===== config.mk =====
export PLATFORM = ihp-sg13g2
export DESIGN_NAME = mem_access_ctrl
export DESIGN_NICKNAME = d
export VERILOG_FILES = /design/src/rtl/mem_access_ctrl.sv
export SDC_FILE = /design/constraint.sdc
export NUM_CORES = 1
export LEC_CHECK = 0
export BUFFER_PORTS_ARGS = -buffer_cell sg13g2_buf_2
export CAP_MARGIN = 25
export CELL_PAD_IN_SITES_DETAIL_PLACEMENT = 1
export CELL_PAD_IN_SITES_GLOBAL_PLACEMENT = 1
export CORE_MARGIN = 22
export CORE_UTILIZATION = 40
export DETAILED_ROUTE_END_ITERATION = 10
export PLACE_DENSITY_LB_ADDON = 0.15
export SKIP_CTS_REPAIR_TIMING = 1
export SYNTH_ARGS = -nofsm -noshare
export SYNTH_HDL_FRONTEND = slang
export SYNTH_SLANG_ARGS = --single-unit

===== constraint.sdc =====
create_clock -name Clock -period 1.8 [get_ports Clock]
set_input_delay 0.36 -clock Clock [delete_from_list [all_inputs] [get_ports Clock]]
set_output_delay 0.36 -clock Clock [all_outputs]
set_load 0.05 [all_outputs]

===== src/rtl/mem_access_ctrl.sv =====
// rtl/mem_access_ctrl.sv - data-memory stage sequencer with req/ack port, lane steering and access traps
//
// Ports:
//   Clock, Reset           rising-edge clock, synchronous active-high reset
//   Rmem, Wmem             load / store request from the EXE/MEM register
//   func3                  RV32I load/store width code
//   result                 effective byte address
//   rs2                    store data
//   mem_req, mem_we        registered request / write strobe of the single-outstanding memory port
//   mem_addr               registered word address
//   mem_wdata, mem_be      registered lane-replicated store data and byte enables
//   mem_ack, mem_rdata     memory completion and read word
//   stall                  holds PC and pipeline registers up to EXE/MEM while an access is in flight
//   load_data, load_valid  registered extended load result, valid for one cycle
//   fault, fault_addr      one-cycle access exception and the faulting byte address

module mem_access_ctrl #(
    parameter int unsigned TIMEOUT = 255
) (
    input  logic        Clock,
    input  logic        Reset,
    input  logic        Rmem,
    input  logic        Wmem,
    input  logic [2:0]  func3,
    input  logic [31:0] result,
    input  logic [31:0] rs2,
    output logic        mem_req,
    output logic        mem_we,
    output logic [31:0] mem_addr,
    output logic [31:0] mem_wdata,
    output logic [3:0]  mem_be,
    input  logic        mem_ack,
    input  logic [31:0] mem_rdata,
    output logic        stall,
    output logic [31:0] load_data,
    output logic        load_valid,
    output logic        fault,
    output logic [31:0] fault_addr
);

    localparam logic [1:0] S_IDLE = 2'd0;
    localparam logic [1:0] S_WAIT = 2'd1;
    localparam logic [1:0] S_DONE = 2'd2;

    localparam logic [15:0] CNT_LAST = 16'(TIMEOUT - 1);

    logic [1:0]  state;
    logic [15:0] wait_cnt;
    logic [2:0]  func3_q;
    logic [31:0] byte_addr_q;
    logic        is_read_q;
    logic        abort_q;

    logic        access;
    logic        legal;
    logic        ld_code_ok;
    logic        st_code_ok;
    logic        align_ok;
    logic        issue;
    logic        bad_access;
    logic        abort_fault;
    logic [3:0]  wr_be;
    logic [31:0] wr_data;
    logic [7:0]  ld_byte;
    logic [15:0] ld_half;
    logic [31:0] ld_ext;

    assign access = Rmem | Wmem;

    always_comb begin
        ld_code_ok = func3 inside {3'b000, 3'b001, 3'b010, 3'b100, 3'b101};
        st_code_ok = func3 inside {3'b000, 3'b001, 3'b010};
        case (func3[1:0])
            2'b01:   align_ok = ~result[0];
            2'b10:   align_ok = (result[1:0] == 2'b00);
            default: align_ok = 1'b1;
        endcase
        legal = ~(Rmem & Wmem) & (~Rmem | ld_code_ok) & (~Wmem | st_code_ok) & align_ok;
    end

    assign issue       = (state == S_IDLE) & access & legal;
    assign bad_access  = (state == S_IDLE) & access & ~legal;
    assign abort_fault = (state == S_DONE) & abort_q;

    // Stall covers the issue cycle too, so EXE/MEM stays put until DONE.
    assign stall      = issue | (state == S_WAIT);
    assign fault      = bad_access | abort_fault;
    assign fault_addr = bad_access  ? result :
                        abort_fault ? byte_addr_q : 32'h0;

    // Store lane steering; replicate the datum so every enabled lane sees it.
    always_comb begin
        wr_be   = 4'b1111;
        wr_data = rs2;
        case (func3[1:0])
            2'b00: begin
                wr_be   = 4'b0001 << result[1:0];
                wr_data = {4{rs2[7:0]}};
            end
            2'b01: begin
                wr_be   = result[1] ? 4'b1100 : 4'b0011;
                wr_data = {2{rs2[15:0]}};
            end
            default: ;
        endcase
        if (Rmem) begin
            wr_be = 4'b1111;
        end
    end

    // Load lane extraction from the word returned with mem_ack.
    always_comb begin
        case (byte_addr_q[1:0])
            2'b00:   ld_byte = mem_rdata[7:0];
            2'b01:   ld_byte = mem_rdata[15:8];
            2'b10:   ld_byte = mem_rdata[23:16];
            default: ld_byte = mem_rdata[31:24];
        endcase
        ld_half = byte_addr_q[1] ? mem_rdata[31:16] : mem_rdata[15:0];
        case (func3_q)
            3'b000:  ld_ext = {{24{ld_byte[7]}}, ld_byte};
            3'b100:  ld_ext = {24'h0, ld_byte};
            3'b001:  ld_ext = {{16{ld_half[15]}}, ld_half};
            3'b101:  ld_ext = {16'h0, ld_half};
            default: ld_ext = mem_rdata;
        endcase
    end

    always_ff @(posedge Clock) begin
        if (Reset) begin
            state       <= S_IDLE;
            wait_cnt    <= 16'h0;
            func3_q     <= 3'b000;
            byte_addr_q <= 32'h0;
            is_read_q   <= 1'b0;
            abort_q     <= 1'b0;
            mem_req     <= 1'b0;
            mem_we      <= 1'b0;
            mem_addr    <= 32'h0;
            mem_wdata   <= 32'h0;
            mem_be      <= 4'b0000;
            load_data   <= 32'h0;
            load_valid  <= 1'b0;
        end else begin
            case (state)
                S_IDLE: begin
                    load_valid <= 1'b0;
                    if (issue) begin
                        mem_addr    <= {result[31:2], 2'b00};
                        mem_we      <= Wmem;
                        mem_be      <= wr_be;
                        mem_wdata   <= wr_data;
                        func3_q     <= func3;
                        byte_addr_q <= result;
                        is_read_q   <= Rmem;
                        wait_cnt    <= 16'h0;
                        abort_q     <= 1'b0;
                        mem_req     <= 1'b1;
                        state       <= S_WAIT;
                    end
                end
                S_WAIT: begin
                    // An ack on the final counted cycle takes priority over the abort.
                    if (mem_ack) begin
                        mem_req <= 1'b0;
                        state   <= S_DONE;
                        if (is_read_q) begin
                            load_data  <= ld_ext;
                            load_valid <= 1'b1;
                        end
                    end else if (wait_cnt == CNT_LAST) begin
                        mem_req <= 1'b0;
                        abort_q <= 1'b1;
                        state   <= S_DONE;
                    end else begin
                        wait_cnt <= wait_cnt + 16'd1;
                    end
                end
                S_DONE: begin
                    // EXE/MEM still holds this access; returning to IDLE without
                    // re-sampling it keeps it from being issued twice.
                    load_valid <= 1'b0;
                    abort_q    <= 1'b0;
                    state      <= S_IDLE;
                end
                default: begin
                    state <= S_IDLE;
                end
            endcase
        end
    end

endmodule


; Word level (Yosys, flattened, before mapping)
; Index checks and enable logic that the tools add are counted.
[word_totals]
ff_bits = 156
inputBits = 104
out_inout_bits = 137
[op_classes]
add_sub_neg = 1
eq_ne = 21
shifts = 1
n_mux = 29
bitwise_logic = 18
n_reduce_logical = 19
[op_table]
columns = cell, n
row1 = $pmux 32 s4, 1
row2 = $mux 16, 4
row3 = $mux 32, 2
row4 = $pmux 32 s2, 1
row5 = $pmux 16 s2, 1
row6 = $pmux 8 s3, 1
row7 = $add 16x1->16 const B, 1
row8 = $eq 16x8->1 const B, 1
row9 = $eq 3x3->1 const B, 4
row10 = $ne 2x2->1 const B, 5
row11 = $reduce_and 3->1, 3
row12 = $and 1x1->1, 8
row13 = $logic_not 2->1, 4
row14 = $mux 1, 8
row15 = $mux 4, 2
row16 = $pmux 4 s2, 1
row17 = $reduce_and 4->1, 2
row18 = $eq 2x1->1 const B, 3
row19 = $eq 2x2->1 const B, 3
row20 = $eq 3x1->1 const B, 2
row21 = $logic_not 3->1, 2
row22 = $mux 2, 3
row23 = $pmux 1 s2, 3
row24 = $reduce_bool 3->1, 2
row25 = 12 further kinds, 22

; Longest topological paths before layout
; Gate-level depths: netlist of run 1.
[depth]
word_depth = 9
mapped_depth = 9
ltp_nobuf = 5

; Worst setup path after synthesis of run 1
; OpenSTA, ideal clock, no wires.
[synth_path]
path_type = input to output
startpoint = input Rmem
endpoint = output stall
arrival_ns = 1.305
required_time_ns = 1.440
slack_ns = 0.135
stages = 8
path_buffers = 4
cell_sequence = buf_8 > nand2_2 > a221oi_1 > or3_1 > buf_8 > buf_16 > buf_16 > nand2_1
[synth_via]
elab_chain_cells = 7
[synth_rtl]
columns = item, line_no
row1 = "start, declared", 22  ; input logic Rmem,
row2 = $and 1x1->1 / $not 1->1 (equally long branches), 78  ; legal = ~(Rmem & Wmem) & (~Rmem | ld_code_ok) & (~Wmem | st_code_ok) & align_ok;
row3 = $not 1->1 / $or 1x1->1 (equally long branches), 78
row4 = $and 1x1->1 (3 in a row), 78
row5 = $and 1x1->1 *, 81  ; assign issue = (state == S_IDLE) & access & legal;
row6 = $or 1x1->1 *, 86  ; assign stall = issue | (state == S_WAIT);
row7 = "end, declared", 34  ; output logic stall,
; Every way passes the cells marked *; elsewhere a longest branch is shown, timed or not.

; Final worst setup path of run 1
[layout_path]
startpoint = input Rmem
endpoint = output fault_addr[4]
[layout_via]
elab_chain_cells = 8
[layout_rtl]
columns = item, line_no
row1 = $and 1x1->1 / $not 1->1 (equally long branches), 78
row2 = $not 1->1 / $or 1x1->1 (equally long branches), 78
row3 = $and 1x1->1 (3 in a row), 78
row4 = $not 1->1, 82  ; assign bad_access = (state == S_IDLE) & access & ~legal;
row5 = $and 1x1->1 *, 82
row6 = $mux 32 *, 88  ; assign fault_addr = bad_access ? result :
row7 = "end, declared", 38  ; output logic [31:0] fault_addr
; Marked as above.

==> results of run 1 <==
## worst paths after layout
check / startpoint / slack, ps / end
hold / removal: result[4] / 170 / byte_addr_q[4]
setup / recovery: Rmem / 80 / fault_addr[4]
setup reg to reg: state[0] / 340 / mem_wdata[13]
hold reg to reg: mem_we / 290 / mem_we
## cell usage after synthesis (4+ instances only)
master	count
and3_1	13
a21o_1	40
nor3_1	24
and2_1	41
buf_8	13
nand3_1	8
a21oi_2	24
nand2b_1	4
a22oi_1	10
xnor2_1	4
nor2_1	65
nand2_1	138
o21ai_1	21
buf_16	4
inv_1	33
buf_2	14
a221oi_1	34
nor2b_1	15
xor2_1	12
and4_1	4
dfrbpq_1	126
buf_1	60
mux2_1	26
nand2_2	7
a21oi_1	48
buf_4	6
## cells by family after synthesis
group | share of synthesized area (%)
multiplexers | 3.598
XOR/XNOR | 1.771
flip-flops | 47.07
AND/OR/NAND/NOR | 21.50
buffers and inverters | 10.05
other | 0.1107
AO/OA/AOI/OAI | 15.90
## worst max-delay path, stage by stage
cell and delay, ps:
buf_2 110, a21oi_1 90, a221oi_1 170, nor2_1 80
nor2_2 80, buf_2 120, buf_4 120, a21o_1 110
buf_4 130
## cell type report
type	instances	area, µm²
tie cells	128	929.0
clock buffers	49	1504
inverters	33	179.6
multi-input cells	556	5616
flip-flops and latches	126	6174
clock inverters	2	10.89
fillers	2262	14670
repair buffers	330	3066
## sequential cells by signal (all words and copies together), names as in the netlist
name         cells
load_valid       1
func3_q          3
abort_q          1
state            2
mem_we           1
mem_req          1
mem_wdata       32
mem_be           4
is_read_q        1
wait_cnt        16
load_data       32
byte_addr_q     32
## metal layers
| metal | track usage, % | vias to the layer above |
|---|---|---|
| Metal1 | - | 3513 |
| Metal3 | 13.75 | 36 |
| Metal4 | 0 | 2 |
| Metal5 | 0 | - |
| Metal2 | 23.43 | 3017 |
## power groups by stage
stage	combinational (mW)	clock (mW)	sequential (mW)
after detailed placement	1.20	0	4.08
after CTS	1.21	3.74	4.05
after floorplan	0.760	0	4.19
after global placement	1.19	0	4.07
final	1.22	3.70	4.05
after global routing	1.32	3.90	4.06
## metrics by stage
step	worst slack, ps	hold WS [ps]
after floorplan	135.3	277.8
after global placement	62.90	284.1
after detailed placement	18.59	290.8
after CTS	-100.9	137.6
after global routing	-27.10	131.3
final	77.11	169.6
==> impl_metrics.env, run 1 <==
export IMPL_final_area_mm2=0.01748
export IMPL_p_clk_share_pct=41.3
export IMPL_wl_metal4_um=188
export IMPL_grt_pass1_vias=7248
export IMPL_cts_buffers=49
export IMPL_start_util_pct=40.79
export IMPL_syn_avg_cell_area_um2=16.11
export IMPL_core_mm2=0.03215
export IMPL_routed_wl_um=34540
export IMPL_synthCells=814
export IMPL_drt_iter0_drc=274
export IMPL_finClkSkew_ps=6.399
export IMPL_rsz0062_at_grt="yes"
export IMPL_gp_congestion=0.5921
export IMPL_worstSetupPathType="in -> out"
export IMPL_synth_top_area_share_pct=47.07
export IMPL_antenna_found_initial=0
export IMPL_routed_via_density=5.366
export IMPL_ios=241
export IMPL_clkLatencyLatePin_ps=370
export IMPL_synth_seq_cells=126
export IMPL_overflow=0
export IMPL_cts_tree="built"
export IMPL_final_common_cell="buf_2"
export IMPL_status="complete, but fails checks"
export IMPL_yosysWarningCount=1
export IMPL_htree_levels=5
export IMPL_synth_seq_area_share_pct=47.07
export IMPL_drc=0
export IMPL_grt_pass1_wl_um=52010
export IMPL_critPathLaunchType="primary input"
export IMPL_combPwrFrac_pct=13.6
export IMPL_p_leak_nw=901.8
export IMPL_max_freq_mhz=580.4
export IMPL_power_switching_mw=1.935
export IMPL_diodes=0
export IMPL_wl_metal3_um=14890
export IMPL_internal_power_mw=7.036
export IMPL_grtUsageTotal_pct=9.025
export IMPL_final_cell_mix="242 x buf_2, 138 x nand2_1, 126 x tiehi"
export IMPL_dieArea_mm2=0.05065
export IMPL_hold_path_class="in -> reg"
export IMPL_worst_pin_slew_ps=330.1
export IMPL_crit_required_ps=1440
export IMPL_std_cell_rows=47
export IMPL_ant_nets=0
export IMPL_r2r_cells=9
export IMPL_finalNonFillerCells=1224
export IMPL_drv_fanout=1
export IMPL_yosys_area_top_type="dfrbpq_1"
export IMPL_ir_drop_mv=8.141
export IMPL_clk_pin_slew_worst_paths_ps=20
export IMPL_top_layer_used="Metal5"
export IMPL_place_area_mm2=0.01582
export IMPL_maxCapViolations=0
export IMPL_switching_share_pct=21.57
export IMPL_clockBufferDepth=3
export IMPL_crit_fanout=8
export IMPL_drive_above_1_share_pct=29.25
export IMPL_crit_arrival_ps=1360
export IMPL_place_inst=1169
export IMPL_dp_hpwl_um=28220
export IMPL_hold_path_depth=3
export IMPL_grt_max_degree=17
export IMPL_fin_crit_ps=1723
export IMPL_fin_tns_setup_ps=0
export IMPL_ys_flop_type="dfrbpq_1"
export IMPL_final_max_slew_viol_count=0
export IMPL_tapCellCount=0
export IMPL_powerDensity_mw_per_mm2=513.3
export IMPL_fin_util_pct=54.37
export IMPL_drt_pass1_iter_count=4
export IMPL_ys_types=37
export IMPL_setup_violations=0
export IMPL_seq_power_share_pct=45.1
export IMPL_relSlewSlack_pct=86.84
export IMPL_worst_setup_path_end_kind="output pin"
export IMPL_die_w_um=225.1
export IMPL_violations="fanout limit"
export IMPL_hold_viol=0
export IMPL_synth_area_mm2=0.01311
export IMPL_drt_wirelength_per_cell_um=28.22
export IMPL_cts_root_buf="buf_8"
export IMPL_finalCritPeriodShare_pct=95.72
export IMPL_wl_metal2_um=19420
export IMPL_area_delta_synth_final_pct=33.31
export IMPL_p_total_mw=8.972
export IMPL_nets=1328
export IMPL_io_buffers=238
export IMPL_ys_top_cells_by_area="dfrbpq_1 47%, nand2_1 7.6%, a21o_1 3.9%"
export IMPL_die_height_um=225.1
export IMPL_route_vias_total=6568
export IMPL_cts_sinks=126
Power figures use the tool's default switching activity.
==> run 2: changes to the inputs <==
--- a/config.mk
+++ b/config.mk
@@ -12,7 +12,7 @@
 export CORE_MARGIN = 22
 export CORE_UTILIZATION = 40
 export DETAILED_ROUTE_END_ITERATION = 10
-export PLACE_DENSITY_LB_ADDON = 0.15
+export PLACE_DENSITY = 0.81
 export SKIP_CTS_REPAIR_TIMING = 1
 export SYNTH_ARGS = -nofsm -noshare
 export SYNTH_HDL_FRONTEND = slang
==> run 2 against run 1 <==
  * The flow still finishes with violations (fanout limit)
  * Setup slack improved by 7.4 ps
  * Power rose by 0.80%
  * Utilization rose by 0.87 points
  * Sequential power barely moved
  * Non-clock buffer count rose by 5
  * Maximum frequency rose by 0.43%
  * Clock-buffer cell count did not move
  * Flip-flop and latch count did not move
  * Combinational power rose by 7%
  * Final area rose by 1.6%
  * Critical endpoint is now fault_addr[24]
  * Highest routed layer is now Metal4
==> impl_metrics.env, run 2 (same netlist as run 1, synthesis figures left out) <==
export IMPL_min_from="result[10]"
export IMPL_nets=1333
export IMPL_cts_sinks=126
export IMPL_setup_slack_ps=84.48
export IMPL_crit_arrival_ps=1360
export IMPL_drt_iter0_drc=311
export IMPL_cts_root_buf="buf_8"
export IMPL_whs_ps=166.6
export IMPL_routed_wl_um=35790
export IMPL_area_delta_synth_final_pct=35.45
export IMPL_violations="fanout limit"
export IMPL_gp_congestion=0.6068
export IMPL_clk_pin_slew_worst_paths_ps=20
export IMPL_ant_nets=0
export IMPL_drive_above_1_share_pct=28.56
export IMPL_finalCritPeriodShare_pct=95.31
export IMPL_final_area_mm2=0.01776
export IMPL_route_vias_total=6759
export IMPL_ios=241
export IMPL_final_common_cell="buf_2"
export IMPL_grtUsageTotal_pct=9.151
export IMPL_grt_max_degree=17
export IMPL_grt_pass1_vias=7108
export IMPL_drv_fanout=1
export IMPL_hold_viol=0
export IMPL_drc=0
export IMPL_finClkSkew_ps=14.14
export IMPL_routed_via_density=5.500
export IMPL_grt_pass1_wl_um=52640
export IMPL_start_util_pct=40.79
export IMPL_place_area_mm2=0.01580
export IMPL_crit_required_ps=1440
export IMPL_final_cell_mix="224 x buf_2, 138 x nand2_1, 126 x tiehi"
export IMPL_fin_crit_ps=1716
export IMPL_clkLatencyLatePin_ps=380
export IMPL_worstSetupPathType="in -> out"
export IMPL_cts_buffers=49
export IMPL_drt_wirelength_per_cell_um=29.12
export IMPL_setup_violations=0
export IMPL_num_fill_cells=2207
export IMPL_die_height_um=225.1
export IMPL_dp_hpwl_um=28820
export IMPL_relSlewSlack_pct=89.86
export IMPL_worst_pin_slew_ps=254.2
export IMPL_min_to="byte_addr_q[10]"
export IMPL_fin_tns_setup_ps=0
export IMPL_crit_fanout=6
export IMPL_reg2reg_from="byte_addr_q[1]"
export IMPL_max_freq_mhz=582.9
export IMPL_tapCellCount=0
export IMPL_powerDensity_mw_per_mm2=509.2
export IMPL_top_regs="byte_addr_q: 32 flops, load_data: 32 flops, mem_wdata: 32 flops"
export IMPL_core_mm2=0.03215
export IMPL_rsz0062_at_grt="yes"
export IMPL_antenna_found_initial=0
export IMPL_worst_setup_path_end_kind="output pin"
export IMPL_r2r_cells=7
export IMPL_p_leak_nw=901.3
export IMPL_p_total_mw=9.044
export IMPL_io_buffers=238
export IMPL_cts_tree="built"
export IMPL_std_cell_rows=47
export IMPL_status="complete, but fails checks"
export IMPL_rr_endpoint="load_data[0]"
export IMPL_htree_levels=5
export IMPL_drt_pass1_iter_count=4
export IMPL_overflow=0
export IMPL_diodes=0
export IMPL_critPathLaunchType="primary input"
export IMPL_die_w_um=225.1
export IMPL_dieArea_mm2=0.05065
export IMPL_hold_path_depth=3
export IMPL_hold_path_class="in -> reg"
export IMPL_final_max_slew_viol_count=0
export IMPL_post_place_ws_ps=-15.99
export IMPL_r2r_slack_ps=400
export IMPL_maxCapViolations=0
export IMPL_ir_drop_mv=5.533
export IMPL_clockBufferDepth=3
-- run 2: changes by cell type in the layout (fill, tap and decap cells not counted) --
cell      previous run  this run
nor2_2               4         3
buf_2              242       224
buf_1               61        73
dfrbpq_2             1         2
dfrbpq_1           125       124
buf_8               37        59
nor2_1              63        64
buf_4               23        12
-- run 2: metal layers --
layer	up-vias	wire, µm	track usage [%]
Metal1	3516	-	-
Metal2	3163	19810	23.53
Metal3	80	15370	14.12
Metal4	0	608	0
Metal5	-	0	0
-- run 2: power breakdown --
| part | switching (mW) | total, mW | internal (mW) |
|---|---|---|---|
| Combinational | 0.829 | 1.31 | 0.476 |
| Sequential | 0.0647 | 4.05 | 3.98 |
| Clock | 1.06 | 3.69 | 2.63 |
-- run 2: final cells by class --
type | count | area (µm²) | share of cell area (%)
flip-flops and latches | 126 | 6176 | 34.77
clock buffers | 49 | 1504 | 8.469
clock inverters | 2 | 10.89 | 0.06129
tie cells | 128 | 929.0 | 5.230
repair buffers | 335 | 3349 | 18.86
multi-input cells | 556 | 5612 | 31.60
inverters | 33 | 179.6 | 1.011
-- run 2: worst max path at each step --
stage,slack [ps],cells after the start,start,endpoint
2_1_floorplan,140,8,Rmem,stall
3_3_place_gp,20,9,func3[1],fault_addr[9]
3_5_place_dp,-20,9,func3[1],fault_addr[27]
4_1_cts,-120,7,state[0],fault_addr[23]
5_1_grt,-30,7,state[1],fault_addr[24]
6_report,80,9,func3[1],fault_addr[24]
-- run 2: stage by stage --
step                cells  util [%]
CTS                  1222     53.86
finish               1229     55.25
global route         1229     55.25
global placement     1171     49.15
detailed placement   1171     49.15
floorplan             940         -
-- run 2: critical path, stage by stage --
cell and delay (ps):
buf_2 90, xnor2_1 100, o21ai_1 170, nor2_1 80, nor2_2 100, buf_8 110
buf_2 80, a21o_1 140, buf_8 100
==> run 3: changes to the inputs <==
==> constraint.sdc (replaced) <==
create_clock -name Clock -period 1.8 [get_ports Clock]
set_input_delay 0.09 -clock Clock [delete_from_list [all_inputs] [get_ports Clock]]
set_output_delay 0.09 -clock Clock [all_outputs]
set_load 0.05 [all_outputs]
==> run 3 against run 2 <==
  * The flow still finishes with violations (fanout limit)
  * Global-route usage up 0.23 points
  * Maximum frequency rose by 1.9%
  * Combinational power hardly changed
  * First-iteration DRC count rose by 27%
  * Critical endpoint is now fault_addr[26]
  * Sequential power is essentially flat
==> impl_metrics.env, run 3 (same netlist as run 1, synthesis figures left out) <==
export IMPL_path_cells="dlygate4sd3_1 > buf_2 > a21oi_1 > a221oi_1 > nor2_1 > nor2_2 > buf_2 > a21o_1 > buf_2"
export IMPL_fin_crit_ps=1683
export IMPL_final_max_slew_viol_count=0
export IMPL_drv_fanout=1
export IMPL_combPwrFrac_pct=14.4
export IMPL_drt_wirelength_per_cell_um=30.35
export IMPL_internal_power_mw=7.076
export IMPL_crit_fanout=8
export IMPL_fin_util_pct=56.94
export IMPL_die_height_um=225.1
export IMPL_finalCritPeriodShare_pct=93.51
export IMPL_num_fill_cells=2160
export IMPL_antenna_found_initial=0
export IMPL_io_buffers=238
export IMPL_slowest_delay_ps=360
export IMPL_place_inst=1165
export IMPL_dieArea_mm2=0.05065
export IMPL_power_switching_mw=1.985
export IMPL_drt_pass1_iter_count=4
export IMPL_regArea_mm2=0.006173
export IMPL_whs_ps=6.417
export IMPL_hold_path_depth=3
export IMPL_overflow=0
export IMPL_drive_above_1_share_pct=26.76
export IMPL_multi_input_area_mm2=0.005614
export IMPL_worstSetupPathType="in -> out"
export IMPL_hold_viol=0
export IMPL_final_common_cell="buf_2"
export IMPL_worst_pin_slew_ps=461.4
export IMPL_hold_path_class="in -> reg"
export IMPL_grt_pass1_wl_um=53860
export IMPL_cts_tree="built"
export IMPL_htree_levels=5
export IMPL_nets=1386
export IMPL_start_util_pct=40.79
export IMPL_std_cell_rows=47
export IMPL_routed_wl_um=38910
export IMPL_cts_buffers=49
export IMPL_top_regs="byte_addr_q: 32 flops, load_data: 32 flops, mem_wdata: 32 flops"
export IMPL_drt_iter0_drc=395
export IMPL_setup_violations=0
export IMPL_final_area_mm2=0.01831
export IMPL_route_vias_total=6985
export IMPL_cts_root_buf="buf_8"
export IMPL_grtUsageTotal_pct=9.383
export IMPL_place_area_mm2=0.01570
export IMPL_crit_required_ps=1710
export IMPL_grt_pass1_vias=7145
export IMPL_status="complete, but fails checks"
export IMPL_cts_sinks=126
export IMPL_r2r_cells=7
export IMPL_ant_nets=0
export IMPL_dp_hpwl_um=28930
export IMPL_powerDensity_mw_per_mm2=494.9
export IMPL_ios=241
export IMPL_critPathLaunchType="primary input"
export IMPL_crit_arrival_ps=1590
export IMPL_die_w_um=225.1
export IMPL_ir_drop_mv=7.488
export IMPL_max_freq_mhz=594.1
export IMPL_finClkSkew_ps=6.559
export IMPL_area_delta_synth_final_pct=39.62
export IMPL_fin_tns_setup_ps=0
export IMPL_finalNonFillerCells=1282
export IMPL_violations="fanout limit"
export IMPL_diodes=0
export IMPL_tapCellCount=0
export IMPL_maxCapViolations=0
export IMPL_worst_setup_path_end_kind="output pin"
export IMPL_seq_power_share_pct=44.7
export IMPL_gp_congestion=0.6012
export IMPL_core_mm2=0.03215
export IMPL_cp_slowest_cell="dlygate4sd3_1"
export IMPL_drc=0
export IMPL_switching_share_pct=21.90
export IMPL_clkLatencyLatePin_ps=370
export IMPL_p_clk_share_pct=41.0
export IMPL_grt_max_degree=17
export IMPL_routed_via_density=5.449
export IMPL_path_common_cell="buf_2"
export IMPL_p_leak_nw=871.6
export IMPL_clk_pin_slew_worst_paths_ps=20
export IMPL_clockBufferDepth=3
export IMPL_final_cell_mix="253 x buf_2, 138 x nand2_1, 126 x dfrbpq_1, 126 x tiehi, 67 x buf_1"
export IMPL_relSlewSlack_pct=81.60
## run 3: layout make-up
| type | instances | share of cell area (%) |
|---|---|---|
| sequential | 126 | 33.72 |
| timing repair buffer | 388 | 21.29 |
| multi-input combinational | 556 | 30.66 |
| inverter | 33 | 0.9812 |
| clock inverter | 2 | 0.05946 |
| clock buffer | 49 | 8.216 |
| tie | 128 | 5.074 |
## run 3: power by group through the flow
stage | sequential (mW) | combinational, mW | clock, mW
6_report | 4.05 | 1.30 | 3.71
5_1_grt | 4.06 | 1.40 | 3.91
4_1_cts | 4.05 | 1.20 | 3.76
3_5_place_dp | 4.08 | 1.19 | 0
3_3_place_gp | 4.08 | 1.17 | 0
2_1_floorplan | 4.19 | 0.760 | 0
## run 3: path summary, 6_finish.rpt
path	start	slack [ps]	endpoint
setup reg to reg	state[0]	280	byte_addr_q[31]
hold reg to reg	mem_wdata[26]	300	mem_wdata[26]
hold / removal	mem_rdata[15]	6	load_data[15]
setup / recovery	func3[0]	120	fault_addr[26]
## run 3: metal layers
metal / global-route usage [%] / vias up / wire [µm]
Metal1: - / 3623 / -
Metal2: 24.08 / 3241 / 22210
Metal3: 14.22 / 119 / 15680
Metal4: 0.3731 / 2 / 1018
Metal5: 0 / - / 0
## run 3: metrics by stage
step / setup slack (ps) / total power [mW]
after floorplan: 675.3 / 4.945
after global placement: 354.1 / 5.248
after detailed placement: 299.6 / 5.268
after CTS: 54.19 / 9.003
after global routing: -14.86 / 9.367
final: 116.8 / 9.061
## run 3: worst max-delay path, delay by kind of cell
| kind | cells | cell delay [ps] |
|---|---|---|
| AND/OR/NAND/NOR | 2 | 260 |
| buffers and inverters | 4 | 810 |
| AO/OA/AOI/OAI | 3 | 430 |
